## src/rtl/dmem_arbiter_pkg.sv

```systemverilog
// Shared types and constants for the data-memory arbiter between the core
// load/store port and the debug/loader port.
package dmem_arbiter_pkg;

  typedef enum logic [1:0] {
    ARB_IDLE   = 2'd0,
    ARB_LAST_C = 2'd1,
    ARB_LAST_D = 2'd2,
    ARB_LOCK_D = 2'd3
  } arb_state_t;

  localparam int STARVE_MAX_DEFAULT = 4;

  // Load/store funct3 width codes; the arbiter forwards them untouched to memory.
  localparam logic [2:0] F3_B  = 3'b000;
  localparam logic [2:0] F3_H  = 3'b001;
  localparam logic [2:0] F3_W  = 3'b010;
  localparam logic [2:0] F3_BU = 3'b100;
  localparam logic [2:0] F3_HU = 3'b101;

endpackage

```

## src/rtl/dmem_arbiter.sv

```systemverilog
// Two-port data-memory arbiter: core vs. debug/loader, round-robin with a debug
// burst lock and a starvation limit that forces a core grant.
module dmem_arbiter
  import dmem_arbiter_pkg::*;
#(
  parameter int STARVE_MAX = STARVE_MAX_DEFAULT,
  parameter int AW         = 12
) (
  input  logic          clk,
  input  logic          n_rst,

  input  logic          c_req,
  input  logic          c_we,
  input  logic [AW-1:0] c_addr,
  input  logic [31:0]   c_wdata,
  input  logic [2:0]    c_funct3,
  output logic          c_gnt,
  output logic          c_rvalid,
  output logic [31:0]   c_rdata,

  input  logic          d_req,
  input  logic          d_we,
  input  logic          d_lock,
  input  logic [AW-1:0] d_addr,
  input  logic [31:0]   d_wdata,
  input  logic [2:0]    d_funct3,
  output logic          d_gnt,
  output logic          d_rvalid,
  output logic [31:0]   d_rdata,

  output logic          m_wr,
  output logic          m_rd,
  output logic [AW-1:0] m_addr,
  output logic [31:0]   m_wdata,
  output logic [2:0]    m_funct3,
  input  logic [31:0]   m_rdata,

  output logic          core_stall
);

  localparam int SW = $clog2(STARVE_MAX + 1);
  localparam logic [SW-1:0] STARVE_LIMIT = SW'(STARVE_MAX);

  arb_state_t    state_q, state_d;
  logic [SW-1:0] starve_cnt_q, starve_cnt_d;
  logic          c_pend_q, c_pend_d;
  logic          d_pend_q, d_pend_d;

  logic          starved;
  logic          pick_c, pick_d;

  assign starved = c_req && (starve_cnt_q == STARVE_LIMIT);

  // Grant selection and next state; the starvation limit overrides the lock.
  always_comb begin
    pick_c  = 1'b0;
    pick_d  = 1'b0;
    state_d = state_q;

    if (starved) begin
      pick_c = 1'b1;
    end else begin
      case (state_q)
        ARB_LOCK_D: pick_d = d_req;
        ARB_LAST_C: begin
          if (d_req) pick_d = 1'b1;
          else       pick_c = c_req;
        end
        default: begin
          if (c_req) pick_c = 1'b1;
          else       pick_d = d_req;
        end
      endcase
    end

    if (pick_c) begin
      if (!(state_q == ARB_LOCK_D && d_lock)) state_d = ARB_LAST_C;
    end else if (pick_d) begin
      state_d = d_lock ? ARB_LOCK_D : ARB_LAST_D;
    end else if (state_q == ARB_LOCK_D && !d_lock && !d_req) begin
      state_d = ARB_LAST_D;
    end
  end

  // Grants are masked while in reset so nothing reaches memory.
  assign c_gnt      = n_rst & pick_c;
  assign d_gnt      = n_rst & pick_d;
  assign core_stall = c_req & ~c_gnt;

  always_comb begin
    starve_cnt_d = starve_cnt_q;
    if (c_gnt || !c_req) begin
      starve_cnt_d = '0;
    end else if (d_gnt && starve_cnt_q != STARVE_LIMIT) begin
      starve_cnt_d = starve_cnt_q + 1'b1;
    end
  end

  always_comb begin
    c_pend_d = c_gnt & ~c_we;
    d_pend_d = d_gnt & ~d_we;
  end

  always_comb begin
    m_wr     = 1'b0;
    m_rd     = 1'b0;
    m_addr   = '0;
    m_wdata  = '0;
    m_funct3 = '0;
    if (c_gnt) begin
      m_wr     = c_we;
      m_rd     = ~c_we;
      m_addr   = c_addr;
      m_wdata  = c_wdata;
      m_funct3 = c_funct3;
    end else if (d_gnt) begin
      m_wr     = d_we;
      m_rd     = ~d_we;
      m_addr   = d_addr;
      m_wdata  = d_wdata;
      m_funct3 = d_funct3;
    end
  end

  always_ff @(posedge clk or negedge n_rst) begin
    if (!n_rst) begin
      state_q      <= ARB_IDLE;
      starve_cnt_q <= '0;
      c_pend_q     <= 1'b0;
      d_pend_q     <= 1'b0;
    end else begin
      state_q      <= state_d;
      starve_cnt_q <= starve_cnt_d;
      c_pend_q     <= c_pend_d;
      d_pend_q     <= d_pend_d;
    end
  end

  assign c_rvalid = c_pend_q;
  assign d_rvalid = d_pend_q;
  assign c_rdata  = c_pend_q ? m_rdata : 32'h0;
  assign d_rdata  = d_pend_q ? m_rdata : 32'h0;

  gnt_onehot_a: assert property (@(posedge clk) disable iff (!n_rst)
    !(c_gnt && d_gnt));
  strobe_onehot_a: assert property (@(posedge clk) disable iff (!n_rst)
    !(m_wr && m_rd));

endmodule

```

## config.mk

```make
export PLATFORM = asap7
export DESIGN_NAME = dmem_arbiter
export DESIGN_NICKNAME = d
export VERILOG_FILES = /design/src/rtl/dmem_arbiter_pkg.sv /design/src/rtl/dmem_arbiter.sv
export SDC_FILE = /design/constraint.sdc
export NUM_CORES = 1
export LEC_CHECK = 0
export BUFFER_PORTS_ARGS = -buffer_cell BUFx2_ASAP7_75t_R
export CAP_MARGIN = 20
export CORE_UTILIZATION = 32
export CORNER = BC
export DETAILED_ROUTE_END_ITERATION = 12
export PLACE_DENSITY = 0.84
export SLEW_MARGIN = 20
export SYNTH_ARGS = -nofsm -noshare
export SYNTH_HDL_FRONTEND = slang
export SYNTH_SLANG_ARGS = --single-unit
export TNS_END_PERCENT = 50
```

## constraint.sdc

```tcl
# times in ps, capacitances in fF
create_clock -name clk -period 210 [get_ports clk]
set_input_delay 21 -clock clk [delete_from_list [all_inputs] [get_ports clk]]
set_output_delay 21 -clock clk [all_outputs]
set_load 1 [all_outputs]
```

# Word level (Yosys, flattened, before mapping)
# Cells that the tools add are included.
[totals]
inputBits = 133
elab_cells = 57
regBits = 7
[op_classes]
reduce_logical = 12
eq_ne = 5
n_bitwise = 8
n_addsub = 1
muxes = 27
[ops]
columns = ["operator", "n"]
rows = [
  ["$mux 32", 4],
  ["$mux 12", 2],
  ["$mux 3", 4],
  ["$mux 1", 11],
  ["$mux 2", 4],
  ["$and 1x1->1", 5],
  ["$logic_and 1x1->1", 5],
  ["$pmux 1 s2", 2],
  ["$add 3x1->3 const B", 1],
  ["$eq 3x3->1 const B", 1],
  ["$logic_not 1->1", 3],
  ["$ne 3x3->1 const B", 1],
  ["$not 1->1", 3],
  ["$reduce_bool 3->1", 1],
  ["$eq 2x1->1 const B", 1],
  ["$eq 2x2->1 const B", 1],
  ["$ne 2x2->1 const B", 1],
  ["$reduce_and 2->1", 1],
  ["$reduce_bool 2->1", 1],
  ["$logic_or 1x1->1", 1],
]

# Logic depth before layout (Yosys ltp)
# Gate-level depths: netlist (run 1).
[logic_depth]
word_depth = 7
depth_mapped = 6
depth_no_buf = 5

# Least setup slack after synthesis (run 1)
# Ideal clock, no wire load.
[synth_timing]
path_type = "register -> output"
from = "register starve_cnt_q[1]"
to = "output m_addr[10]"
setup_slack_ps = 44.8
stages_incl_launch_ff = 5
path_buffers = 1
arrival_time_ps = 144.2
cell_sequence = "DFFASRHQNx1 > AND4x2 > NOR2x2 > BUFx6f > AO22x2"
[synth_between]
elab_chain_cells = 6
[synth_lines]
columns = ["element", "line_no", "source"]
rows = [
  ["start: declaration", "dmem_arbiter.sv:45", "logic [SW-1:0] starve_cnt_q, starve_cnt_d;"],
  ["start signal: assignment", "dmem_arbiter.sv:133", "starve_cnt_q <= starve_cnt_d;"],
  ["$eq 3x3->1 *", "dmem_arbiter.sv:52", "assign starved = c_req && (starve_cnt_q == STARVE_LIMIT);"],
  ["$logic_and 1x1->1 *", "dmem_arbiter.sv:52", ""],
  ["$mux 1", "dmem_arbiter.sv:60", "if (starved) begin"],
  ["$and 1x1->1", "dmem_arbiter.sv:87", "assign d_gnt = n_rst & pick_d;"],
  ["$mux 12", "dmem_arbiter.sv:116", "end else if (d_gnt) begin"],
  ["$mux 12 *", "dmem_arbiter.sv:110", "if (c_gnt) begin"],
  ["end: declaration", "dmem_arbiter.sv:33", "output logic [AW-1:0] m_addr,"],
]
# Mark *: on every way between the ends. The rest lies on a longest branch, timed or not.

# Worst setup path in the final report (run 1)
[layout_timing]
from = "register starve_cnt_q[2]"
to = "output m_addr[6]"
# Same word-level chain as after synthesis.

==> flow_results.org, run 1 <==
** Status
- The run finished, with violations left.
- Failing checks :: setup timing

** Timing
- Hold violation count in the final report :: 0
- Of the available clock period, the critical path in the final layout requires 1.01.
- After layout, the minimum clock period comes to 213 ps.
- Setup slack of the critical path after layout :: -2.55 ps
- Max-slew violations :: 0
- Setup violations remaining at the end of the flow were counted as 39.
- On the final layout, the worst clock skew is 1.37 ps.
- Setup repair after global routing could not meet its margin everywhere.
- Post-Route Hold Slack :: 2.23 ps
- For the pin with the worst max-slew slack, the measured transition is 69.3 ps.
- Maximum achievable frequency :: 4.70 GHz
- Max transition margin :: 0.784

** Global route
- Pin count of the biggest net entering global routing :: 39
- M4 track demand over resource in global routing :: 0.106
- Sum of overflow across all layers after global routing :: 0
- Via count of the first global-routing pass :: 2814
- The first global-routing pass estimated 1400 um of wire.
- M3 demand-to-capacity share in global routing :: 0.188
- In the global route stage, M2 resource usage came out at 0.195.
- The layer flagged by global routing as most heavily used is M2.
- Across every metal layer, demand over resource in global routing totals 0.108.

** Finish
- The multi-input combinational cells in the finished layout cover a total of 15.6 um^2.
- The filler cells instantiated in the layout total 351.
- In the final layout, the share of cells above drive strength 1 is 0.919.
- Net count of the finished layout :: 564
- Summing all flip-flop and latch instances after layout gives 2.65 um^2.
- Layout Cells excl Fill :: 488
- Number of inserted diodes :: 0
- Area added between synthesis and finish :: 102%
- Final std cell area, no fill :: 41.6 um^2

** Worst setup path
- For this run, the slowest stage of the critical path takes 45 ps.
- Setup CP Type :: register to output pin
- Endpoint kind of the worst setup timing path :: output pin
- Together, buffers and inverters on the worst path number 3.
- The startpoint identified for the worst register-to-register timing path is state_q[0].
- Critical path cell sequence :: INVx3 > AND4x2 > NOR2x2 > BUFx6f > AO22x2 > BUFx2
- Category of cells accounting for the largest share of critical-path delay :: simple AND/OR/NAND/NOR gates
- Startpoint kind of the worst setup timing path :: register
- STA puts the critical path data required time at 189 ps.
- Of all nets on the critical path, the largest fanout is 11.
- The number of cells on the worst reg-to-reg path is 5.
- Standard cell with the maximum stage delay on the critical path :: DFFASRHQNx1
- The critical path starts at starve_cnt_q[2].
- The critical path crosses 6 cells after its start point.
- WP data arrival :: 192 ps

** Placed design
- The placed instances occupy a cell area of 39.7 um^2.
- Port Buffer Count :: 250
- DP HPWL :: 838 um
- RD Place Congestion :: 0.641
- Place WS :: 20.5 ps
- Placed cells :: 476

** Clock tree
- TritonCTS built the clock tree.
- Level count of the clock H-tree :: 1
- Buffers inserted during clock tree synthesis total 3.
- The clock passes through at most 2 buffers.
- Clock root buffer :: BUFx2
- For the worst-skew pair, the clock arrives at the later sink with an insertion delay of 27 ps.
- Post-CTS clock slew at the launch and capture registers of the worst setup and hold paths :: 12 ps
- TritonCTS Sinks :: 7

** Logic synthesis
- After synthesis, the netlist uses 27 different library cells.
- Gate Count Post-Synth :: 172
- Sorting the synthesized cells by area gives the leading types as AO22x2, AND2x2, DFFASRHQNx1.
- Flop and latch count out of synthesis :: 7
- Part of the Yosys area used for sequential elements :: 0.129
- The synthesized design spends more area on one cell type than any other, namely AO22x2.
- The share of synthesized area in the top cell type comes to 0.340.
- After synthesis, the mean cell area works out to 0.120 um^2.
- For this run, the number of Yosys warnings is 1.
- Mapped cell area :: 20.6 um^2

** Drt
- Number of DRC markers in iteration 0 :: 76
- Before antenna repair, the detailed router went through 4 iterations.
- The routed layout has 2893 vias.
- Dividing the detail-routed wire length by the instance count gives 1.97 um.
- For this run, design rule violations remaining after detail routing come to 0.
- Number of nets with antenna violations after detailed routing :: 0
- Avg Vias per Cell :: 5.93
- Detailed Route WL :: 962 um

** Flow run
- Max-cap violations in this run came to 0.

** Power
- In this run the static leakage power is 28.4 nW.
- Sum of internal, switching and leakage power :: 0.318 mW
- For this design the ratio of total power to cell area is 7640 mW/mm^2.
- The worst-case IR drop observed on VDD is 0.00209 V.

** Die
- The floorplan has 29 rows.
- Effective utilization at floorplan :: 0.331
- Number of placed I/O pins :: 251
- Die Outline Area :: 100 um^2
- After floorplanning, the core was sized to cover 62.2 um^2.
- In this run the horizontal extent of the chip is 10.0 um.
- Height of the die :: 10.0 um

** Worst hold path
- In this run the worst hold path is classified as input port to async pin.
area by class of cell:
type / count / share of cell area
Tie cell: 7 / 0.00737
Inverter: 10 / 0.0119
Clock buffer: 4 / 0.00702
Multi-Input combinational cell: 138 / 0.375
Timing Repair Buffer: 264 / 0.494
Tap cell: 58 / 0.0407
Sequential cell: 7 / 0.0638
cells in the mapped netlist (all sizes together):
cell,count
AND2,70
AO22,49
BUF,16
INV,10
DFFASRHQN,7
AO21,3
AND3,2
AND4,2
AOI211,2
OAI21,2
AO221,1
NAND2,1
NOR2,1
OA211,1
OA21,1
OR2,1
OR4,1
TIEHI,1
XNOR2,1
worst paths after layout:
check                           slack [ps]               to
min in group clk                        11  starve_cnt_q[1]
worst min register to register          54       state_q[1]
max in group asynchronous              196       state_q[0]
worst max register to register          55         d_rvalid
worst max-delay path                    -3        m_addr[6]
worst min-delay path                     2       state_q[1]
where the power goes:
group,total (mW),internal [mW],switching [mW]
clock network,0.0447,0.0251,0.0196
logic,0.231,0.146,0.0849
registers,0.0423,0.0392,0.00313
total,0.318,0.210,0.108
cells in the final DEF, fill, tap and decap left out:
master / n
AND2x2: 69
AND2x4: 1
AND3x1: 2
AND4x1: 1
AND4x2: 1
AO21x1: 3
AO221x1: 1
AO22x1: 1
AO22x2: 48
AOI211x1: 2
BUFx12f: 2
BUFx2: 219
BUFx3: 43
BUFx6f: 4
DFFASRHQNx1: 7
INVx1: 7
INVx2: 2
INVx3: 1
NAND2x1: 1
NOR2x2: 1
OA211x2: 1
OA21x2: 1
OAI21x1: 2
OR2x6: 1
OR4x1: 1
TIEHIx1: 7
XNOR2x2: 1
cell families (layout without fill, tap and decap cells):
logic type,count (synthesis),after routing,share of synthesized area
xor gates and xnor gates,1,1,0.00780
other,1,7,0.00213
and+or+nand+nor,78,78,0.345
DFF,7,7,0.129
AOI/OAI and AO/OA,59,59,0.406
buffers and inverters,26,278,0.111
state kept, by name, indices dropped and copies added (netlist names):
| name | count |
|---|---|
| starve_cnt_q | 3 |
| state_q | 2 |
| c_rvalid | 1 |
| d_rvalid | 1 |
per-stage QoR:
step,util,TNS (ps)
2_1_floorplan,-,0
3_3_place_gp,0.638,0
3_5_place_dp,0.638,0
4_1_cts,0.653,0
5_1_grt,0.669,-341
6_report,0.669,-44.9
timing repair:
action                                 in CTS  in global routing
gates cloned                                0                  2
setup buffers                               3                  2
resized for setup                           5                 41
hold buffers                                1                  0
pin swaps                                   2                  9
setup endpoints to repair                  49                 49
endpoints found under the hold margin       7                  0
layer usage:
layer | part of all wire | up-vias | routed length, um
M3 | 0.38 | 316 | 370
M7 | 0 | - | 0
M2 | 0.29 | 1373 | 280
M1 | - | 1118 | -
M4 | 0.24 | 86 | 234
M5 | 0.079 | 0 | 76
M6 | 0 | 0 | 0
No activity file was read; power rests on OpenSTA's default activity.
==> inputs of run 2 (changes only) <==
--- a/config.mk
+++ b/config.mk
@@ -10,7 +10,7 @@
 export CORE_UTILIZATION = 32
 export CORNER = BC
 export DETAILED_ROUTE_END_ITERATION = 12
-export PLACE_DENSITY = 0.84
+export PLACE_DENSITY_LB_ADDON = 0.15
 export SLEW_MARGIN = 20
 export SYNTH_ARGS = -nofsm -noshare
 export SYNTH_HDL_FRONTEND = slang
==> run 2 against run 1 <==
Against the previous run: the flow still finishes with violations (setup timing); non-clock buffer count is 4 lower; core utilization decreased by 1.4 points; setup slack got worse by 0.20 ps; clock-buffer cell count did not move; critical endpoint is now m_wdata[8]; highest routed layer unchanged.
==> flow_results.org, run 2 (synthesized netlist as in run 1, its figures left out) <==
** Clock tree
- TritonCTS Sinks :: 7
- Post-CTS clock slew at the launch and capture registers of the worst setup and hold paths :: 11 ps
- TritonCTS clock tree :: done
- At the later pin of the worst-skew pair, clock insertion delay measures 28 ps.
- The longest clock path from root to sink contains 2 buffers.
- Level count of the clock H-tree :: 1
- Inserted Clock Buffers :: 3
- Clock tree synthesis selected as its root buffer the cell BUFx2.

** Drt
- Overall via count from detail_route :: 2853
- Detail-routed net length per standard cell :: 2.00 um
- Avg Vias per Cell :: 5.89
- In this run the remaining antenna-violating nets after routing total 0.
- Detailed Routing Iterations Pass 1 :: 4
- For this run, design rule violations remaining after detail routing come to 0.
- For this block, the initial DRC count from the detailed router was 70.
- Detailed Route WL :: 969 um

** Placed design
- Input and output buffers added on the ports amount to 250.
- The placed instances occupy a cell area of 39.7 um^2.
- RD Place Congestion :: 0.672
- DP HPWL :: 866 um

** Finish
- Final std cell area, no fill :: 40.7 um^2
- Net count of the finished layout :: 560
- Fraction of final layout cells sized beyond drive strength 1 :: 0.918
- Area added between synthesis and finish :: 98.1%
- Biggest register :: starve_cnt_q
- The library cell used most frequently in the layout, excluding fill and tap cells, is BUFx2.
- Most used cells in the layout excluding fill and tap cells :: BUFx2, AND2x2, AO22x2
- The register with the most flip-flops in the layout has 3 of them.
- 0 antenna diodes ended up in the layout.
- The largest registers in the layout are starve_cnt_q: 3 flops, state_q: 2 flops.

** Timing
- Max-slew violations :: 0
- Setup repair after global routing missed its margin :: yes
- Hold violation count in the final report :: 0
- Setup slack of the critical path after layout :: -2.75 ps
- Final worst path period share :: 1.01
- Minimum clock period after layout :: 213 ps
- At the pin with the least slew margin, the transition time is 54.8 ps.
- Setup violations remaining at the end of the flow were counted as 38.
- The worst pin sits at a relative slew slack of 0.829.
- Maximum achievable frequency :: 4.70 GHz
- The clock arrives with 1.70 ps of skew.

** Global route
- First-pass GRT wire length :: 1420 um
- Pin count of the biggest net entering global routing :: 34
- Sum of overflow across all layers after global routing :: 0
- Via count of the first global-routing pass :: 2832
- Gr usage total :: 0.113

** Die
- The die is 10.0 um wide.
- Die Outline Area :: 100 um^2
- 251 I/O pins were placed.
- Height of the die :: 10.0 um
- The floorplan has 29 rows.
- Effective utilization at floorplan :: 0.331
- The floorplan step defined a core boundary enclosing 62.2 um^2.

** Power
- Summed over all cells, the static leakage comes to 27.1 nW.
- Dividing total power by cell area gives a power density of 7560 mW/mm^2.
- Across the VDD grid, the largest voltage drop is 0.00249 V.
- Total power for the finished layout comes to 0.308 mW.

** Worst setup path
- Data required time at the worst endpoint :: 189 ps
- WP data arrival :: 192 ps
- Maximum net fanout on the critical path :: 32
- STA classifies the critical path endpoint as an output pin.
- Startpoint kind of the worst setup timing path :: register
- Setup CP Type :: register to output pin

** Worst hold path
- Worst hold path class :: input port to async pin

** Status
- The run finished, with violations left.
- Failing checks :: setup timing

** Flow run
- The tool flagged a number of max-cap violations equal to 0.
[run 2: changes by cell type in the layout (fill, tap and decap cells not counted), sizes merged]
cell	before	now
BUF	268	264
[run 2: path summary, 6_finish.rpt]
path | startpoint | to | slack (ps) | depth (start not counted)
max in group asynchronous | n_rst | c_rvalid | 196 | 2
hold reg to reg | state_q[1] | state_q[1] | 53 | 2
min in group clk | c_req | starve_cnt_q[1] | 11 | 2
setup reg to reg | state_q[0] | d_rvalid | 53 | 5
setup / recovery | starve_cnt_q[2] | m_wdata[8] | -3 | 7
hold / removal | n_rst | state_q[1] | 2 | 2
[run 2: what timing repair did]
| item | in CTS | in global routing |
|---|---|---|
| cloned | 0 | 0 |
| pin swaps | 39 | 19 |
| endpoints found under the setup margin | 49 | 49 |
| endpoints found under the hold margin | 7 | 0 |
| setup buffers | 1 | 1 |
| gates resized for setup | 11 | 5 |
| hold buffers | 1 | 0 |
[run 2: per-layer routing]
metal / track usage / routed length [um] / vias up
M1: - / - / 1110
M3: 0.209 / 387 / 320
M2: 0.179 / 266 / 1309
M4: 0.110 / 213 / 114
M6: 0 / 0 / 0
M7: 0 / 0 / -
M5: 0.0600 / 102 / 0
[run 2: critical path, stage by stage, from the launching register on]
cell and delay, ps:
DFFASRHQNx1 44, INVx3 9, AND3x1 17, OAI21x1 19, INVx2 13, BUFx12f 18
AO22x2 23, BUFx2 14
[run 2: report_power, final]
group          internal (mW)  leakage (nW)  switching, mW
registers             0.0392         0.756        0.00316
logic                  0.138          26.2         0.0834
clock network         0.0251         0.174         0.0190
[run 2: per-stage QoR]
step / setup slack (ps) / utilization / TNS (ps) / std cells / hold slack [ps]
floorplan: 44.8 / - / 0 / 178 / 4.10
global placement: 24.3 / 0.639 / 0 / 477 / 26.0
detailed placement: 23.4 / 0.639 / 0 / 477 / 26.2
CTS: -1.07 / 0.653 / -3.38 / 483 / 1.01
global route: -12.6 / 0.655 / -433 / 484 / 1.80
finish: -2.75 / 0.655 / -52.7 / 484 / 1.82
[run 2: layout make-up]
type                            count  area (um^2)
Clock buffer                        4        0.292
Fill cell                         376         21.4
Inverter                           10        0.496
Multi-Input combinational cell    138         15.6
Sequential cell                     7         2.65
Tap cell                           58         1.69
Tie cell                            7        0.306
Timing Repair Buffer              260         19.7
